<file path="src/rtl/riscv_pkg.sv">
// Shared constants and types for the RV32I pipeline front end.
package riscv_pkg;

  localparam logic [31:0] RESET_PC  = 32'hBFC0_0000;
  localparam logic [31:0] NOP_INSTR = 32'h0000_0013;

  typedef struct packed {
    logic [31:0] instr;
    logic [31:0] pc;
    logic [31:0] pc_plus4;
    logic        valid;
  } if_id_t;

  typedef enum logic {FETCH = 1'b0, WAIT = 1'b1} fetch_state_t;

endpackage

</file>
<file path="src/rtl/pc_next_sel.sv">
// Next fetch PC: redirect beats stall, stall/miss hold, otherwise sequential.
module pc_next_sel (
  input  logic [31:0] pc_i,
  input  logic        redirect_valid_i,
  input  logic [31:0] redirect_target_i,
  input  logic        stall_i,
  input  logic        ready_i,
  output logic [31:0] pc_next_o
);

  always_comb begin
    pc_next_o = pc_i + 32'd4;
    if (redirect_valid_i)
      pc_next_o = {redirect_target_i[31:2], 2'b00};
    else if (stall_i || !ready_i)
      pc_next_o = pc_i;
  end

endmodule

</file>
<file path="src/rtl/fetch_stage.sv">
// Instruction fetch with IF/ID register, cache-miss wait tracking and redirect.
module fetch_stage #(
  parameter logic [31:0] RESET_PC  = riscv_pkg::RESET_PC,
  parameter logic [31:0] NOP_INSTR = riscv_pkg::NOP_INSTR
) (
  input  logic        clk,
  input  logic        rst_n,
  input  logic        stall_f,
  input  logic        flush_d,
  input  logic        redirect_valid,
  input  logic [31:0] redirect_target,
  output logic [31:0] imem_addr,
  output logic        imem_req,
  input  logic [31:0] imem_rdata,
  input  logic        imem_ready,
  output logic [31:0] instr_d,
  output logic [31:0] pc_d,
  output logic [31:0] pc_plus4_d,
  output logic        valid_d,
  output logic [31:0] miss_cycles
);
  import riscv_pkg::*;

  logic [31:0]  pc_f_q, pc_f_d;
  if_id_t       ifid_q, ifid_d;
  fetch_state_t state_q, state_d;
  logic [31:0]  miss_q, miss_d;

  pc_next_sel u_pc_next_sel (
    .pc_i              (pc_f_q),
    .redirect_valid_i  (redirect_valid),
    .redirect_target_i (redirect_target),
    .stall_i           (stall_f),
    .ready_i           (imem_ready),
    .pc_next_o         (pc_f_d)
  );

  // Bubbles leave pc/pc_plus4 untouched; only instr and valid matter downstream.
  always_comb begin
    ifid_d = ifid_q;
    if (flush_d || redirect_valid) begin
      ifid_d.instr = NOP_INSTR;
      ifid_d.valid = 1'b0;
    end else if (stall_f) begin
      ifid_d = ifid_q;
    end else if (!imem_ready) begin
      ifid_d.instr = NOP_INSTR;
      ifid_d.valid = 1'b0;
    end else begin
      ifid_d.instr    = imem_rdata;
      ifid_d.pc       = pc_f_q;
      ifid_d.pc_plus4 = pc_f_q + 32'd4;
      ifid_d.valid    = 1'b1;
    end
  end

  // A redirect always returns to FETCH so a late fill for the old PC is dropped.
  always_comb begin
    state_d = state_q;
    case (state_q)
      FETCH:   if (!imem_ready && !redirect_valid) state_d = WAIT;
      WAIT:    if (imem_ready || redirect_valid)   state_d = FETCH;
      default: state_d = FETCH;
    endcase
  end

  always_comb begin
    miss_d = miss_q;
    if (imem_req && !imem_ready && (miss_q != 32'hFFFF_FFFF))
      miss_d = miss_q + 32'd1;
  end

  always_ff @(posedge clk) begin
    if (!rst_n) begin
      pc_f_q          <= RESET_PC;
      ifid_q.instr    <= NOP_INSTR;
      ifid_q.pc       <= 32'd0;
      ifid_q.pc_plus4 <= 32'd4;
      ifid_q.valid    <= 1'b0;
      state_q         <= FETCH;
      miss_q          <= 32'd0;
    end else begin
      pc_f_q  <= pc_f_d;
      ifid_q  <= ifid_d;
      state_q <= state_d;
      miss_q  <= miss_d;
    end
  end

  assign imem_req    = rst_n;
  assign imem_addr   = pc_f_q;
  assign instr_d     = ifid_q.instr;
  assign pc_d        = ifid_q.pc;
  assign pc_plus4_d  = ifid_q.pc_plus4;
  assign valid_d     = ifid_q.valid;
  assign miss_cycles = miss_q;

endmodule

</file>
<file path="config.mk">
export PLATFORM = ihp-sg13g2
export DESIGN_NAME = fetch_stage
export DESIGN_NICKNAME = d
export VERILOG_FILES = /design/src/rtl/riscv_pkg.sv /design/src/rtl/pc_next_sel.sv /design/src/rtl/fetch_stage.sv
export SDC_FILE = /design/constraint.sdc
export NUM_CORES = 1
export LEC_CHECK = 0
export BUFFER_PORTS_ARGS = -buffer_cell sg13g2_buf_2
export CAP_MARGIN = 25
export CORE_MARGIN = 20
export CORE_UTILIZATION = 35
export CTS_BUF_LIST = sg13g2_buf_8
export CTS_CLUSTER_SIZE = 6
export DETAILED_ROUTE_END_ITERATION = 6
export PLACE_DENSITY_LB_ADDON = 0.3
export SYNTH_ARGS = -nofsm -noshare
export SYNTH_HDL_FRONTEND = slang
export SYNTH_HIERARCHICAL = 1
export SYNTH_SLANG_ARGS = --single-unit
export TNS_END_PERCENT = 1
</file>
<file path="constraint.sdc">
create_clock -name clk -period 1.5 [get_ports clk]
set_clock_uncertainty 0.15 [all_clocks]
set_input_delay 0.3 -clock clk [delete_from_list [all_inputs] [get_ports clk]]
set_output_delay 0.3 -clock clk [all_outputs]
set_load 0.01 [all_outputs]
</file>
==> reports/results.ini <==
[global_route]
antenna_found_initial=0
track_usage_pct=8.12
grt_pass1_wl_um=56900
grt_max_degree=17
grt_pass1_vias=8022
grt_overflow=0

[routing]
drt_iter0_markers=285
dr.pass1.iters=6
num_vias=7723
route.metal3.wl_um=16900
wirelength_metal2_um=20100
drc_errors=0
final_antenna_net_count=0
wl_per_cell_um=25.9
highest_layer=Metal4
routed-wl-metal4_um=654
via_per_inst=5.32
wl_um=37600

[layout]
fin_nets=1524
drive_gt1_share_pct=25.4
area_growth_pct=39.2
utilization_pct=50.3
n_fill_cell=2419
antenna_cells=0

[setup_path]
path_max_fanout=4
crit_path_end=miss_cycles[25]
end_kind=flip-flop
required_ps=1530
r2r_setup_slack_ps=-3
startpoint=miss_cycles[3]
setup.worst_path.class=flip-flop to flip-flop
rr_endpoint=miss_cycles[25]
start_kind=flip-flop
crit_arrival_ps=1540
r2r-start=miss_cycles[3]
worstRegToRegCells=7

[power]
ir_drop_mv=10.8
p_leak_nw=1400
power_mw=10.2
pwr_density_cell_nw_per_um2=493

[synth]
syn_avg_cell_area_um2=16.5
synth_flop_cell=dfrbpq_1
ys_types=33
syn_inst=900
synth_seq_cells=159
ys_seq_area_share_pct=52.3
yosysMostFrequentCell=dfrbpq_1
syn_area_um2=14900
yosys-top-cells-area=dfrbpq_1 (52%), nand2_1 (5.2%), a21oi_1 (4.2%)
synth_common_cells=dfrbpq_1 (159), nand2_1 (106), nor2_1 (70), a21oi_1 (69), o21ai_1 (67)
ys_warn_count=4
yosys.area_share.xor_xnor_pct=5.75
yosys.area_share.simple_pct=24.6
synth-compound-area-share_pct=10.7
synth_top_area_cell=dfrbpq_1
synth_top_area_share_pct=52.3
synth_comb_area_leader=simple AND/OR/NAND/NOR gates
synthMuxAreaShare_pct=2.19

[status]
failed_checks=fanout limit, setup timing
status=finished with violations

[clocking]
cts-root-buf=buf_8
cts_tree=done
cts_buffers=49
insertion_delay_ps=310
clkSlewWorstSetupHoldPaths_ps=30
cts_max_level=5
cts_max_path_buffers=3
cts_num_sinks=159

[sta]
rsz0062_at_grt=yes
setup_ws_ps=-3.47
fin_crit_sh_pct=100
max_freq_mhz=665
drv_fanout=1
finalCriticalPeriod_ps=1500
hold_violations=0
slew_headroom_pct=89.6
tightest_slew_ps=260
maxSlewViolCount=0
setup_viol=1
setup_tns_ps=-3.47

[die]
fp.dieH_um=246
initial_core_util_pct=36.1
tap_cells=0
rows=53
core_um2=41300
die-area_um2=60700
die_w_um=246
io-pin-count=232

[min_path]
worstHoldPathType=input pin to flip-flop

[placement]
port_buffers=229
post-dp-hpwl_um=30000
finalWeightedCongestion=0.560

[job]
maxCapViolations=0

==> metrics by stage <==
stage / instance area [µm²] / instances / setup slack [ps] / hold slack (ps)
3_5_place_dp: 19400 / 1397 / -125 / 142
3_3_place_gp: 19400 / 1396 / -116 / 139
6_report: 20700 / 1453 / -3.47 / 37.3
4_1_cts: 20600 / 1452 / 0.377 / 5.47
5_1_grt: 20700 / 1453 / -71.8 / 1.60
2_1_floorplan: 16000 / 1058 / -17.9 / 156
==> cell usage in the layout (no fill, tap or decap), types with 2 or more instances in the layout <==
cell type and n:
a21oi_1 68, a22oi_1 30, and2_1 45, and3_1 7
and4_1 7, buf_1 123, buf_2 251, buf_4 17
buf_8 73, dfrbpq_1 150, dfrbpq_2 9, dlygate4sd3_1 2
inv_1 18, mux2_1 18, nand2_1 105, nand2b_1 50
nand3_1 26, nand3b_1 2, nand4_1 25, nor2_1 70
nor2b_1 10, nor3_1 13, nor3_2 4, nor4_1 12
nor4_2 9, o21ai_1 67, or2_1 2, or3_1 9
or4_1 5, tiehi 159, xnor2_1 19, xor2_1 40
==> how the worst min path moves through the flow <==
stage              startpoint           to  cells after the start
3_5_place_dp          pc_d[9]      pc_d[9]                      2
4_1_cts         imem_rdata[5]   instr_d[5]                      3
3_3_place_gp          pc_d[2]      pc_d[2]                      2
6_report       imem_rdata[21]  instr_d[21]                      3
5_1_grt         imem_rdata[2]   instr_d[2]                      3
2_1_floorplan    imem_addr[0]      pc_d[0]                      2
==> power breakdown <==
| group | internal [mW] | total, mW | switching (mW) |
|---|---|---|---|
| Sequential | 5.83 | 5.87 | 0.0476 |
| Combinational | 0.279 | 0.635 | 0.356 |
| Clock | 2.39 | 3.72 | 1.33 |
==> state kept, by name, indices dropped and copies added (netlist names) <==
name,cells
imem_addr,32
instr_d,32
miss_cycles,32
pc_d,32
pc_plus4_d,30
valid_d,1
==> final cells by class <==
cell class	count	area (µm²)	area share [%]
Sequential cell	159	7810	37.6
Inverter	17	92.5	0.446
Timing Repair Buffer	417	4020	19.4
Clock buffer	49	1160	5.57
Clock inverter	1	5.44	0.0263
Tie cell	159	1150	5.57
Multi-Input combinational cell	651	6510	31.4
==> worst max-delay path: stages (launching register included) <==
cell      delay [ps]
dfrbpq_2         200
nand4_1          150
or4_1            260
buf_8            110
nor4_2           210
buf_2            150
a21oi_2           60
nand2b_1          90
==> routing by layer <==
metal   vias up  track usage, %
Metal1     4151               -
Metal2     3463            20.2
Metal3      109            13.0
Metal4        0               0
Metal5        -               0
==> what timing repair did <==
item | 4_1_cts | 5_1_grt
pin swaps | 4 | 8
gates cloned | 0 | 0
endpoints found under the setup margin | 12 | 51
setup buffers | 4 | 0
hold buffers | 1 | 1
resized for setup | 2 | 26
hold endpoints to repair | 1 | 1
==> kinds of logic (layout without fill, tap and decap cells) <==
family / Yosys count / in the layout
simple gates: 406 / 406
compound gates: 168 / 168
flops: 159 / 159
buf+inv: 89 / 484
xor+xnor: 59 / 59
mux: 18 / 18
other cells: 1 / 159
Note: power is estimated with default switching activity, not from simulation.
